## src/rtl/simmem_addr_arbiter.sv

```systemverilog
// Weighted round-robin arbiter for the calculator's shared address port.
// Gates AW/AR valid/ready only; payloads bypass this block.
module simmem_addr_arbiter #(
  parameter int unsigned WriteWeight = 2,
  parameter int unsigned ReadWeight  = 2
) (
  input  logic clk_i,
  input  logic rst_ni,
  input  logic waddr_valid_i,
  output logic waddr_ready_o,
  input  logic raddr_valid_i,
  output logic raddr_ready_o,
  output logic waddr_valid_o,
  input  logic waddr_ready_i,
  output logic raddr_valid_o,
  input  logic raddr_ready_i,
  output logic grant_w_o,
  output logic grant_r_o
);

  localparam int unsigned MaxW =
    (WriteWeight > ReadWeight) ? WriteWeight : ReadWeight;
  localparam int unsigned CW = $clog2(MaxW + 1);

  localparam logic [CW-1:0] WW_C = CW'(WriteWeight);
  localparam logic [CW-1:0] RW_C = CW'(ReadWeight);
  localparam logic [CW-1:0] ONE_C = CW'(1);
  localparam logic [CW-1:0] ZERO_C = '0;

  typedef enum logic {
    OWN_W = 1'b0,
    OWN_R = 1'b1
  } owner_e;

  if (WriteWeight < 1 || ReadWeight < 1) begin : g_bad_weight
    $error("simmem_addr_arbiter: weights must be >= 1");
  end

  owner_e        owner_q, owner_d;
  logic [CW-1:0] credit_q, credit_d;
  logic          lock_q, lock_d;
  owner_e        lock_ch_q, lock_ch_d;

  logic   gnt_w, gnt_r;
  logic   own_v, oth_v;
  logic   hs_w, hs_r, hs_any;
  logic   stall_w, stall_r;
  owner_e hs_ch;
  owner_e hs_oth;
  logic [CW-1:0] base_c;
  logic [CW-1:0] next_c;

  function automatic logic [CW-1:0] weight_of(owner_e ch);
    return (ch == OWN_W) ? WW_C : RW_C;
  endfunction

  // Owner, credit and AXI-stability lock registers.
  always_ff @(posedge clk_i or negedge rst_ni) begin
    if (!rst_ni) begin
      owner_q   <= OWN_W;
      credit_q  <= WW_C;
      lock_q    <= 1'b0;
      lock_ch_q <= OWN_W;
    end else begin
      owner_q   <= owner_d;
      credit_q  <= credit_d;
      lock_q    <= lock_d;
      lock_ch_q <= lock_ch_d;
    end
  end

  // Grant pick: lock first, then owner, then the idle owner's peer.
  always_comb begin
    gnt_w = 1'b0;
    gnt_r = 1'b0;
    own_v = (owner_q == OWN_W) ? waddr_valid_i : raddr_valid_i;
    oth_v = (owner_q == OWN_W) ? raddr_valid_i : waddr_valid_i;
    if (!rst_ni) begin
      gnt_w = 1'b0;
      gnt_r = 1'b0;
    end else if (lock_q) begin
      gnt_w = (lock_ch_q == OWN_W);
      gnt_r = (lock_ch_q == OWN_R);
    end else if (own_v) begin
      gnt_w = (owner_q == OWN_W);
      gnt_r = (owner_q == OWN_R);
    end else if (oth_v) begin
      gnt_w = (owner_q == OWN_R);
      gnt_r = (owner_q == OWN_W);
    end
  end

  assign hs_w    = gnt_w & waddr_valid_i & waddr_ready_i;
  assign hs_r    = gnt_r & raddr_valid_i & raddr_ready_i;
  assign hs_any  = hs_w | hs_r;
  assign stall_w = gnt_w & waddr_valid_i & ~waddr_ready_i;
  assign stall_r = gnt_r & raddr_valid_i & ~raddr_ready_i;
  assign hs_ch   = hs_r ? OWN_R : OWN_W;
  assign hs_oth  = hs_r ? OWN_W : OWN_R;

  // Credit base: running credit if owner, else a fresh turn.
  always_comb begin
    base_c = (owner_q == hs_ch) ? credit_q : weight_of(hs_ch);
    next_c = base_c - ONE_C;
  end

  // Next owner/credit on a handshake; lock tracks stalled grants.
  always_comb begin
    owner_d   = owner_q;
    credit_d  = credit_q;
    lock_d    = lock_q;
    lock_ch_d = lock_ch_q;
    if (hs_any) begin
      lock_d = 1'b0;
      if (next_c == ZERO_C) begin
        owner_d  = hs_oth;
        credit_d = weight_of(hs_oth);
      end else begin
        owner_d  = hs_ch;
        credit_d = next_c;
      end
    end else if (stall_w) begin
      lock_d    = 1'b1;
      lock_ch_d = OWN_W;
    end else if (stall_r) begin
      lock_d    = 1'b1;
      lock_ch_d = OWN_R;
    end
  end

  // Port gating: only the granted channel sees its peer's signals.
  always_comb begin
    waddr_valid_o = gnt_w & waddr_valid_i;
    waddr_ready_o = gnt_w & waddr_ready_i;
    raddr_valid_o = gnt_r & raddr_valid_i;
    raddr_ready_o = gnt_r & raddr_ready_i;
    grant_w_o     = gnt_w;
    grant_r_o     = gnt_r;
  end

endmodule

```

## config.mk

```make
export PLATFORM = ihp-sg13g2
export DESIGN_NAME = simmem_addr_arbiter
export DESIGN_NICKNAME = d
export VERILOG_FILES = /design/src/rtl/simmem_addr_arbiter.sv
export SDC_FILE = /design/constraint.sdc
export NUM_CORES = 1
export LEC_CHECK = 0
export BUFFER_PORTS_ARGS = -buffer_cell sg13g2_buf_2
export CORE_AREA = 22 22 85 88
export DETAILED_ROUTE_END_ITERATION = 12
export DIE_AREA = 0 0 107 110
export PLACE_DENSITY = 0.37
export REMOVE_ABC_BUFFERS = 1
export SLEW_MARGIN = 0
export SYNTH_ARGS = -nofsm -noshare
export SYNTH_HDL_FRONTEND = slang
export SYNTH_SLANG_ARGS = --single-unit
export TNS_END_PERCENT = 10
```

## constraint.sdc

```tcl
create_clock -name clk_i -period 0.9 [get_ports clk_i]
set_input_delay 0.045 -clock clk_i [delete_from_list [all_inputs] [get_ports clk_i]]
set_output_delay 0.045 -clock clk_i [all_outputs]
set_load 0.01 [all_outputs]
```

Word level (Yosys, flattened, before mapping)
Index checks and enable logic that the tools add are counted.
{ "classes": {"addsub": 1, "eq_ne": 1, "muxes": 19, "n_bitwise": 14, "reduce_logical": 4} }
{ "op_table": {"columns": ["op", "n"], "rows": [
  ["1-bit 2-to-1 mux", 17],
  ["1-bit AND", 8],
  ["1-bit inverter", 5],
  ["2-bit 2-to-1 mux", 2],
  ["3-bit nonzero test", 1],
  ["2-bit zero test", 1],
  ["2-bit AND reduction", 1],
  ["2-bit nonzero test", 1],
  ["2-bit by 1-bit subtractor with 2-bit output (second input constant)", 1],
  ["1-bit equality test", 1],
  ["1-bit OR", 1]
]} }
{ "totals": {"register_bits": 5, "in_bits": 6, "out_inout_bits": 6} }

Depth between registers and ports, before layout
Gate-level depths: netlist (run 1).
{ "logic_depth": {"word_depth": 13, "ltp_mapped": 5, "mapped_depth_nobuf": 4} }

Worst setup path after synthesis (run 1)
Ideal clock, no wire load.
{ "synth_timing": {"path_type": "register to register", "startpoint": "reg owner_q", "endpoint": "reg owner_q", "t_arrival_ps": 830, "required_time_ps": 778, "path_slack_ps": -52, "stages_incl_launch_ff": 6, "path_cell_list": "dfrbpq_1 inv_1 a221oi_1 buf_4 a21o_2 mux2_1"} }
{ "synth_between": {"elab_chain_len": 13, "elab_cells_between_ends": 23} }
{ "synth_lines": {"columns": ["element", "line", "text"], "rows": [
  ["start, declared", "39", "owner_e owner_q, owner_d;"],
  ["start signal, assigned", "65", "owner_q <= owner_d;"],
  ["1-bit 2-to-1 mux / 1-bit inverter (equally long branches)", "77, 89", null],
  ["1-bit 2-to-1 mux", "87", "end else if (oth_v) begin"],
  ["1-bit 2-to-1 mux *", "84", "end else if (own_v) begin"],
  ["1-bit 2-to-1 mux *", "81", "end else if (lock_q) begin"],
  ["1-bit 2-to-1 mux *", "78", "if (!rst_ni) begin"],
  ["1-bit AND *", null, null],
  ["via raddr_valid_o", "15", "output logic raddr_valid_o,"],
  ["1-bit AND *", "94", "assign hs_r = gnt_r & raddr_valid_i & raddr_ready_i;"],
  ["1-bit 2-to-1 mux", "98", "assign hs_ch = hs_r ? OWN_R : OWN_W;"],
  ["1-bit equality test", "103", "base_c = (owner_q == hs_ch) ? credit_q : weight_of(hs_ch);"],
  ["2-bit 2-to-1 mux", "103", null],
  ["2-bit by 1-bit subtractor with 2-bit output", "104", "next_c = base_c - ONE_C;"],
  ["2-bit zero test", "115", "if (next_c == ZERO_C) begin"],
  ["1-bit 2-to-1 mux", "115", null]
]} }
The timed path passes the listed nets; every way through them passes the cells marked *.
A chain may end at the register's enable or synchronous reset.

Worst setup path in the final report (run 1)
{ "layout_timing": {"startpoint": "reg lock_q", "endpoint": "out raddr_ready_o"} }
{ "layout_between": {"elab_chain_len": 3} }
{ "layout_lines": {"columns": ["element", "line", "text"], "rows": [
  ["start, declared", "41", "logic lock_q, lock_d;"],
  ["start signal, assigned", "67", "lock_q <= lock_d;"],
  ["1-bit 2-to-1 mux", "81", null],
  ["1-bit 2-to-1 mux", "78", null],
  ["1-bit AND", "136", "raddr_ready_o = gnt_r & raddr_ready_i;"],
  ["end, declared", "12", "output logic raddr_ready_o,"]
]} }
No other way between the ends.

==> results of run 1 <==
-- stage by stage --
stage / instance area [um^2] / setup TNS, ns / total power [mW]
floorplan: 670 / -0.644 / 0.776
global placement: 913 / -0.106 / 1.06
detailed placement: 913 / -0.0862 / 1.05
CTS: 985 / -0.401 / 1.24
global route: 987 / -0.997 / 1.33
finish: 987 / -0.412 / 1.24
-- final cells by class --
type / instances / area, um^2
sequential: 5 / 249
fill: 306 / 3050
multi-input combinational: 38 / 401
inverter: 5 / 27.2
clock inverter: 1 / 5.44
clock buffer: 3 / 27.2
timing repair buffer: 31 / 278
-- worst max-delay path: stages, from the launching register on --
cell,delay [ns]
dfrbpq_2,0.20
buf_1,0.08
buf_2,0.07
nand2b_1,0.08
o21ai_1,0.08
and2_1,0.11
and2_1,0.09
buf_2,0.08
-- path summary, 6_finish.rpt --
kind                            slack [ns]             to           from
worst max-delay path                 -0.07  raddr_ready_o         lock_q
worst min-delay path                  0.11      lock_ch_q  waddr_ready_i
worst max register to register       -0.07        owner_q         lock_q
worst min register to register        0.35    credit_q[1]    credit_q[1]
max in group asynchronous             0.64    credit_q[1]         rst_ni
min in group asynchronous             0.19      lock_ch_q         rst_ni
-- cells by family (layout without fill, tap and decap cells) --
group,after synthesis,count (layout)
simple gates,24,24
compound gates,13,13
buf+inv,6,40
flops,5,5
mux,1,1
-- state kept, by name, indices dropped and copies added (netlist names) --
register   count
credit_q       2
lock_ch_q      1
lock_q         1
owner_q        1
-- Yosys cell counts --
cell,n
a22oi_1,2
mux2_1,1
nor2b_2,1
nor3_1,2
nor2b_1,2
and3_1,1
nand2b_1,2
and2_1,5
and4_1,1
dfrbpq_1,5
nand2_1,5
a21o_1,1
a21o_2,1
nand4_1,1
a221oi_1,5
a21oi_1,2
inv_1,5
nor2_1,3
buf_4,1
nand3b_1,1
o21ai_1,2
-- report_power, final --
part	switching [mW]	total (mW)	internal, mW
registers	0.0527	0.502	0.449
logic	0.288	0.613	0.325
clock network	0.0574	0.126	0.0687
total	0.398	1.24	0.843
-- placed cells by master, fill, tap and decap left out, drive strengths merged --
cell and count:
mux2 1, and4 1, buf 34, a221oi 5, inv 6, a21oi 2, o21ai 2, nor2b 3
and3 1, nor3 2, nand4 1, nand3b 1, a22oi 2, dfrbpq 5, nor2 3, a21o 2
nand2b 2, and2 5, nand2 5
-- timing repair --
item | 4_1_cts | 5_1_grt
hold buffers | 0 | 0
setup buffers | 3 | 0
pin swaps | 4 | 4
setup endpoints to repair | 8 | 11
gates resized for setup | 8 | 1
-- layer usage --
metal,track usage [%],wire length [um],up-vias
Metal1,-,-,248
Metal2,6.25,1140,199
Metal3,3.47,693,6
Metal4,0,16,0
Metal5,0,0,-
==> flow_metrics.tcl, run 1 <==
set metrics [dict create \
    drtPass1Iterations 4 \
    slew_headroom_pct 93.3 \
    crit_path_end_kind "output pin" \
    n_antenna_cell 0 \
    synth_area_leaders "dfrbpq_1, a221oi_1, and2_1, nand2_1, inv_1" \
    drtAntennaViolNets 0 \
    reg2regPathDepth 6 \
    finalSetupViolCount 9 \
    area_growth_pct 44.3 \
    drv_cap 0 \
    muxShareOfSynthArea_pct 2.65 \
    netlist_area_um2 684 \
    synth_comb_area_leader "simple AND/OR/NAND/NOR gates" \
    ys_warn_count 1 \
    cp.arrival_ns 0.93 \
    fmax_mhz 1030 \
    dieArea_um2 11800 \
    drv_fanout 0 \
    setup.worst_path.class "reg -> out" \
    whs_path_depth 3 \
    finalHoldViolCount 0 \
    ys_ff_latch 5 \
    worst_slack_ns -0.0728 \
    die_y_um 110 \
    pre_cts_ws_ns -0.0396 \
    hold_class "in -> reg" \
    outcome "finished with violations" \
    violations "setup timing" \
    grt_pass1_wl_um 2970 \
    gr-usage-all-layers_pct 2.35 \
    htree_levels 1 \
    io_buffer_count 11 \
    antenna_found_initial 0 \
    cts_max_path_buffers 2 \
    tightest_slew_ns 0.169 \
    hpwlAfterDp_um 1580 \
    clkSinkCount 5 \
    vdd_drop_max_mv 8.71 \
    yosysTopAreaCellShare_pct 35.8 \
    fin_cells 83 \
    cts.clk_slew.worst_paths_ns 0.04 \
    grt_setup_unrepaired "yes" \
    synth-simple-area-share_pct 32.4 \
    grt_max_degree 8 \
    cts_tree "done" \
    drc 0 \
    rows 17 \
    yosysTopAreaCell "dfrbpq_1" \
    finClkSkew_ns 0.00684 \
    die_x_um 107 \
    overflow 0 \
    nets 90 \
    io_pins 12 \
    p_per_area_nw_per_um2 1260 \
    fin_hold_ws_ns 0.108 \
    report.final.slew_viol_count 0 \
    fp.coreArea_um2 4040 \
    synthXorXnorAreaFrac_pct 0 \
    globalplace.congestion 0.465 \
    num_vias 453 \
    total_leakage_power_nw 192 \
    tap_cells 0 \
    start_kind "register" \
    wl_um 1850 \
    crit_fanout 4 \
    fin_util_pct 24.4 \
    initial_core_util_pct 16.9 \
    period_needed_ns 0.973 \
    period_share_pct 108 \
    final_layout_size_suffix_gt1_share_pct 32.5 \
    syn_avg_cell_area_um2 14.0 \
    synth_compound_area_share_pct 23.1 \
    drtIter0Drc 24 \
    clk_latency_ns 0.14 \
    synth_cell_types 21 \
    vias_per_cell 5.46 \
    dp_cells 76 \
    cts_buffers 3 \
    wl_per_cell_um 22.3 \
    worstPathRequired_ns 0.85 \
    cts-root-buf "buf_2" \
    synth-seq-area-share_pct 35.8 \
    grt_pass1_vias 481 \
    synthCells 49 \
]
No activity file was read; power rests on OpenSTA's default activity.
==> run 2: changes to the inputs <==
==> constraint.sdc (replaced) <==
create_clock -name clk_i -period 0.8 [get_ports clk_i]
set_input_delay 0.04 -clock clk_i [delete_from_list [all_inputs] [get_ports clk_i]]
set_output_delay 0.04 -clock clk_i [all_outputs]
set_load 0.01 [all_outputs]
==> run 2 against run 1 <==
The flow still finishes with violations (setup timing). Flip-flop and latch count unchanged. Total power grew 15%. Register-to-register slack got worse by 0.07 ns. Clock power rose by 19%. Clock skew is 0.0010 ns lower. First-iteration DRC count up 54%. Sequential power up 10%. Combinational power rose by 18%. Count of clock-buffer cells in the layout unchanged. Routed wire length increased by 3.3%. Critical endpoint unchanged. Largest power group unchanged.
==> flow_metrics.tcl, run 2 (synthesis gave the netlist of run 1 again) <==
set metrics [dict create \
    start_kind "register" \
    drv_cap 0 \
    combPwrFrac_pct 50.7 \
    swShare_pct 31.8 \
    globalplace.congestion 0.466 \
    cts_hold_buffers 0 \
    worst_slack_ns -0.177 \
    crit_top_cell "buf_2" \
    num_vias 492 \
    antenna_found_initial 0 \
    crit_fanout 7 \
    wl_um 1910 \
    grt_pass1_wl_um 3030 \
    drv_fanout 0 \
    clk_latency_ns 0.15 \
    place_area_um2 929 \
    wl_per_cell_um 22.2 \
    cts-root-buf "buf_2" \
    seqPwrFrac_pct 38.8 \
    grt_pass1_vias 488 \
    grt_max_degree 8 \
    power.net_switching_mw 0.453 \
    critPathLaunch "owner_q" \
    violations "setup timing" \
    cts_buffers 3 \
    regMostFlops "credit_q" \
    p_total_mw 1.42 \
    total_leakage_power_nw 191 \
    crit_chain "buf_2, buf_2, nor2b_1, o21ai_1, and2_1, and2_1, buf_2" \
    period_needed_ns 0.977 \
    io_pins 12 \
    fmax_mhz 1020 \
    final_layout_size_suffix_gt1_share_pct 30.2 \
    hpwlAfterDp_um 1620 \
    cts_max_path_buffers 2 \
    drtAntennaViolNets 0 \
    cts.clk_slew.worst_paths_ns 0.04 \
    n_antenna_cell 0 \
    die_y_um 110 \
    p_per_area_nw_per_um2 1380 \
    gr-usage-all-layers_pct 2.45 \
    grt_setup_unrepaired "yes" \
    htree_levels 1 \
    crit_path_end_kind "output pin" \
    stdcell_area_um2 1030 \
    die_x_um 107 \
    critPathSlowestCell "dfrbpq_1" \
    drtIter0Drc 37 \
    report.final.slew_viol_count 0 \
    final_cell_mix "buf_2, buf_1, inv_1" \
    vdd_drop_max_mv 4.88 \
    tap_cells 0 \
    vias_per_cell 5.72 \
    cts_tree "done" \
    fin_hold_ws_ns 0.0968 \
    pre_cts_ws_ns -0.125 \
    finalSetupViolCount 11 \
    rows 17 \
    setup.worst_path.class "reg -> out" \
    tightest_slew_ns 0.166 \
    worstPathRequired_ns 0.76 \
    period_share_pct 122 \
    clockPowerShare_pct 10.5 \
    fp.coreArea_um2 4040 \
    outcome "finished with violations" \
    drc 0 \
    finalHoldViolCount 0 \
    clkSinkCount 5 \
    overflow 0 \
    hold_class "in -> reg" \
    slew_headroom_pct 93.4 \
    finClkSkew_ns 0.00580 \
    r2r_slack_ns -0.14 \
    min-delay-start "waddr_ready_i" \
    area_growth_pct 50.7 \
    critPathMaxStageDelay_ns 0.19 \
    crit_family "buffers and inverters" \
    critPathBufInv 3 \
    largest_reg_flops 2 \
    io_buffer_count 11 \
    r2r_start "lock_q" \
    cp.arrival_ns 0.94 \
    dieArea_um2 11800 \
    drtPass1Iterations 4 \
    nets 93 \
    final_common_cell "buf_2" \
    p_int_mw 0.970 \
    initial_core_util_pct 16.9 \
]
## run 2: path summary, 6_finish.rpt
| check | depth (start not counted) | end |
|---|---|---|
| min | 3 | lock_ch_q |
| max reg2reg | 6 | owner_q |
| min reg2reg | 2 | credit_q[1] |
| max in group asynchronous | 3 | credit_q[1] |
| max | 7 | raddr_ready_o |
| min in group asynchronous | 2 | lock_q |
## run 2: cell type report
type | instances | area [um^2]
timing repair buffer | 34 | 323
inverter | 5 | 27.2
multi-input combinational | 38 | 401
sequential | 5 | 247
clock buffer | 3 | 27.2
fill | 296 | 3010
clock inverter | 1 | 5.44
## run 2: what timing repair did
action	CTS	global route
setup endpoints to repair	11	11
resized for setup	4	5
setup buffers	2	0
pin swaps	7	0
cloned	0	0
## run 2: power groups by stage
stage          Combinational, mW  Sequential [mW]  Clock [mW]
2_1_floorplan              0.303            0.570           0
3_3_place_gp               0.618            0.553           0
5_1_grt                    0.796            0.561       0.164
6_report                   0.721            0.552       0.150
4_1_cts                    0.641            0.554       0.152
3_5_place_dp               0.602            0.557           0
## run 2: through the flow
stage               std cells  util (%)  TNS [ns]
floorplan                  48         -     -1.14
global placement           80      23.0    -0.672
detailed placement         80      23.0    -0.636
CTS                        86      24.3     -1.36
global route               86      25.5     -2.28
finish                     86      25.5     -1.32
## run 2: layer usage
| layer | track usage [%] | vias up | wire length, um |
|---|---|---|---|
| Metal1 | - | 254 | - |
| Metal2 | 6.54 | 220 | 1090 |
| Metal3 | 3.60 | 18 | 759 |
| Metal4 | 0 | 0 | 68 |
| Metal5 | 0 | - | 0 |
## run 2: tightest hold or removal path, delay by kind of cell
family | cells | cell delay [ns]
compound gates | 1 | 0.05
buf+inv | 2 | 0.12
==> run 3: changes to the inputs <==
==> constraint.sdc (replaced) <==
create_clock -name clk_i -period 0.8 [get_ports clk_i]
set_input_delay 0.08 -clock clk_i [delete_from_list [all_inputs] [get_ports clk_i]]
set_output_delay 0.08 -clock clk_i [all_outputs]
set_load 0.01 [all_outputs]
==> run 3 against run 2 <==
The flow still finishes with violations (setup timing). Register-to-register slack worse by 0.04 ns. Sequential share of layout area is 0.091 points higher. Sequential power is 3% higher. Global-route usage hardly changed. Cell count is 2.3% higher. Critical path depth is 2 lower. First-iteration DRC count is 38% higher. Design area is 0.35% higher. Via count is 4.5% lower. Critical path type unchanged. Largest cell class unchanged. Largest power group unchanged.
==> flow_metrics.tcl, run 3 (synthesis gave the netlist of run 1 again) <==
set metrics [dict create \
    outcome "finished with violations" \
    violations "setup timing" \
    clk_latency_ns 0.15 \
    start_kind "register" \
    cts_tree "done" \
    grt_setup_unrepaired "yes" \
    drv_fanout 0 \
    hold_class "in -> reg" \
    drc 0 \
    num_vias 470 \
    whs_path_depth 4 \
    grt_max_degree 8 \
    clkSinkCount 5 \
    p_int_mw 1.00 \
    die_x_um 107 \
    final_cell_mix "buf_2, buf_1, inv_1" \
    antenna_found_initial 0 \
    dieArea_um2 11800 \
    crit_path_end_kind "output pin" \
    fmax_mhz 1010 \
    cts_max_path_buffers 2 \
    fill_cells 301 \
    crit_chain "buf_1, nor2b_2, a221oi_1, buf_2, buf_2" \
    power.net_switching_mw 0.473 \
    die_y_um 110 \
    period_share_pct 124 \
    grt_pass1_vias 464 \
    largest_reg_flops 2 \
    worst_slack_ns -0.190 \
    n_antenna_cell 0 \
    clockPowerShare_pct 10.2 \
    setup_tns_ns -1.60 \
    io_buffer_count 11 \
    regMostFlops "credit_q" \
    fp.coreArea_um2 4040 \
    seqPwrFrac_pct 38.6 \
    tap_cells 0 \
    drtPass1Iterations 4 \
    reg2regPathDepth 6 \
    finClkSkew_ns 0.0107 \
    finalHoldViolCount 0 \
    nets 95 \
    crit_top_cell "buf_2" \
    final_layout_size_suffix_gt1_share_pct 31.8 \
    drtIter0Drc 51 \
    globalplace.congestion 0.466 \
    initial_core_util_pct 16.9 \
    crit_fanout 6 \
    wl_per_cell_um 23.0 \
    period_needed_ns 0.990 \
    drv_cap 0 \
    stdcell_area_um2 1030 \
    place_area_um2 920 \
    critPathMaxStageDelay_ns 0.22 \
    total_leakage_power_nw 190 \
    overflow 0 \
    report.final.slew_viol_count 0 \
    vias_per_cell 5.34 \
    wl_um 2030 \
    p_per_area_nw_per_um2 1420 \
    tightest_slew_ns 0.174 \
    final_common_cell "buf_2" \
    cp.arrival_ns 0.91 \
    critPathSlowestCell "dfrbpq_2" \
    htree_levels 1 \
    slew_headroom_pct 93.1 \
    swShare_pct 32.1 \
    worstPathRequired_ns 0.72 \
    drtAntennaViolNets 0 \
    cts-root-buf "buf_2" \
    io_pins 12 \
    finalSetupViolCount 11 \
    cts.clk_slew.worst_paths_ns 0.05 \
    setup.worst_path.class "reg -> out" \
    area_growth_pct 51.2 \
    gr-usage-all-layers_pct 2.49 \
    rows 17 \
    cts_buffers 3 \
    grt_pass1_wl_um 2920 \
    hpwlAfterDp_um 1620 \
    combPwrFrac_pct 51.2 \
    vdd_drop_max_mv 7.06 \
]
==> run 3: path summary, 6_finish.rpt <==
| path | startpoint | end | slack (ns) |
|---|---|---|---|
| worst min register to register | credit_q[1] | credit_q[1] | 0.34 |
| max in group asynchronous | rst_ni | credit_q[1] | 0.48 |
| min in group asynchronous | rst_ni | lock_q | 0.23 |
| worst max-delay path | lock_q | raddr_valid_o | -0.19 |
| worst min-delay path | raddr_ready_i | lock_ch_q | 0.16 |
| worst max register to register | lock_q | owner_q | -0.18 |
==> run 3: cell type report <==
class	instances	area (um^2)	area share (%)
Inverter	5	27.2	2.63
Sequential cell	5	249	24.0
Clock inverter	1	5.44	0.526
Timing Repair Buffer	36	325	31.4
Clock buffer	3	27.2	2.63
Multi-Input combinational cell	38	401	38.8
==> run 3: worst max-delay path: cells and delay by family, from the launching register on <==
family | cells | cell delay [ns]
compound gates | 1 | 0.16
flops | 1 | 0.22
simple gates | 1 | 0.04
buf+inv | 3 | 0.34
==> run 3: metrics by stage <==
step | utilization (%) | total power, mW | hold WS [ns] | worst slack (ns) | instances
after floorplan | - | 0.873 | 0.177 | -0.328 | 48
after global placement | 22.8 | 1.17 | 0.331 | -0.147 | 79
after detailed placement | 22.8 | 1.16 | 0.330 | -0.159 | 79
after CTS | 25.5 | 1.46 | 0.161 | -0.187 | 88
after global routing | 25.6 | 1.57 | 0.171 | -0.266 | 88
final | 25.6 | 1.47 | 0.161 | -0.190 | 88
==> run 3: power groups by stage <==
stage                     Combinational (mW)  Sequential, mW  Clock, mW
after global placement                 0.603           0.562          0
after floorplan                        0.303           0.570          0
final                                  0.754           0.569      0.150
after CTS                              0.739           0.570      0.155
after detailed placement               0.596           0.564          0
after global routing                   0.822           0.582      0.163
==> run 3: layer usage <==
layer   GRT usage (%)  wire (um)  vias to the layer above
Metal1              -          -                      259
Metal5              0          0                        -
Metal4              0         28                        0
Metal3           3.82        807                        9
Metal2           6.41       1190                      202
==> run 3: what timing repair did <==
item / in CTS / in global routing
resized for setup: 9 / 3
hold buffers: 0 / 0
pin swaps: 5 / 3
endpoints found under the setup margin: 11 / 11
endpoints found under the hold margin: 0 / 0
setup buffers: 5 / 0
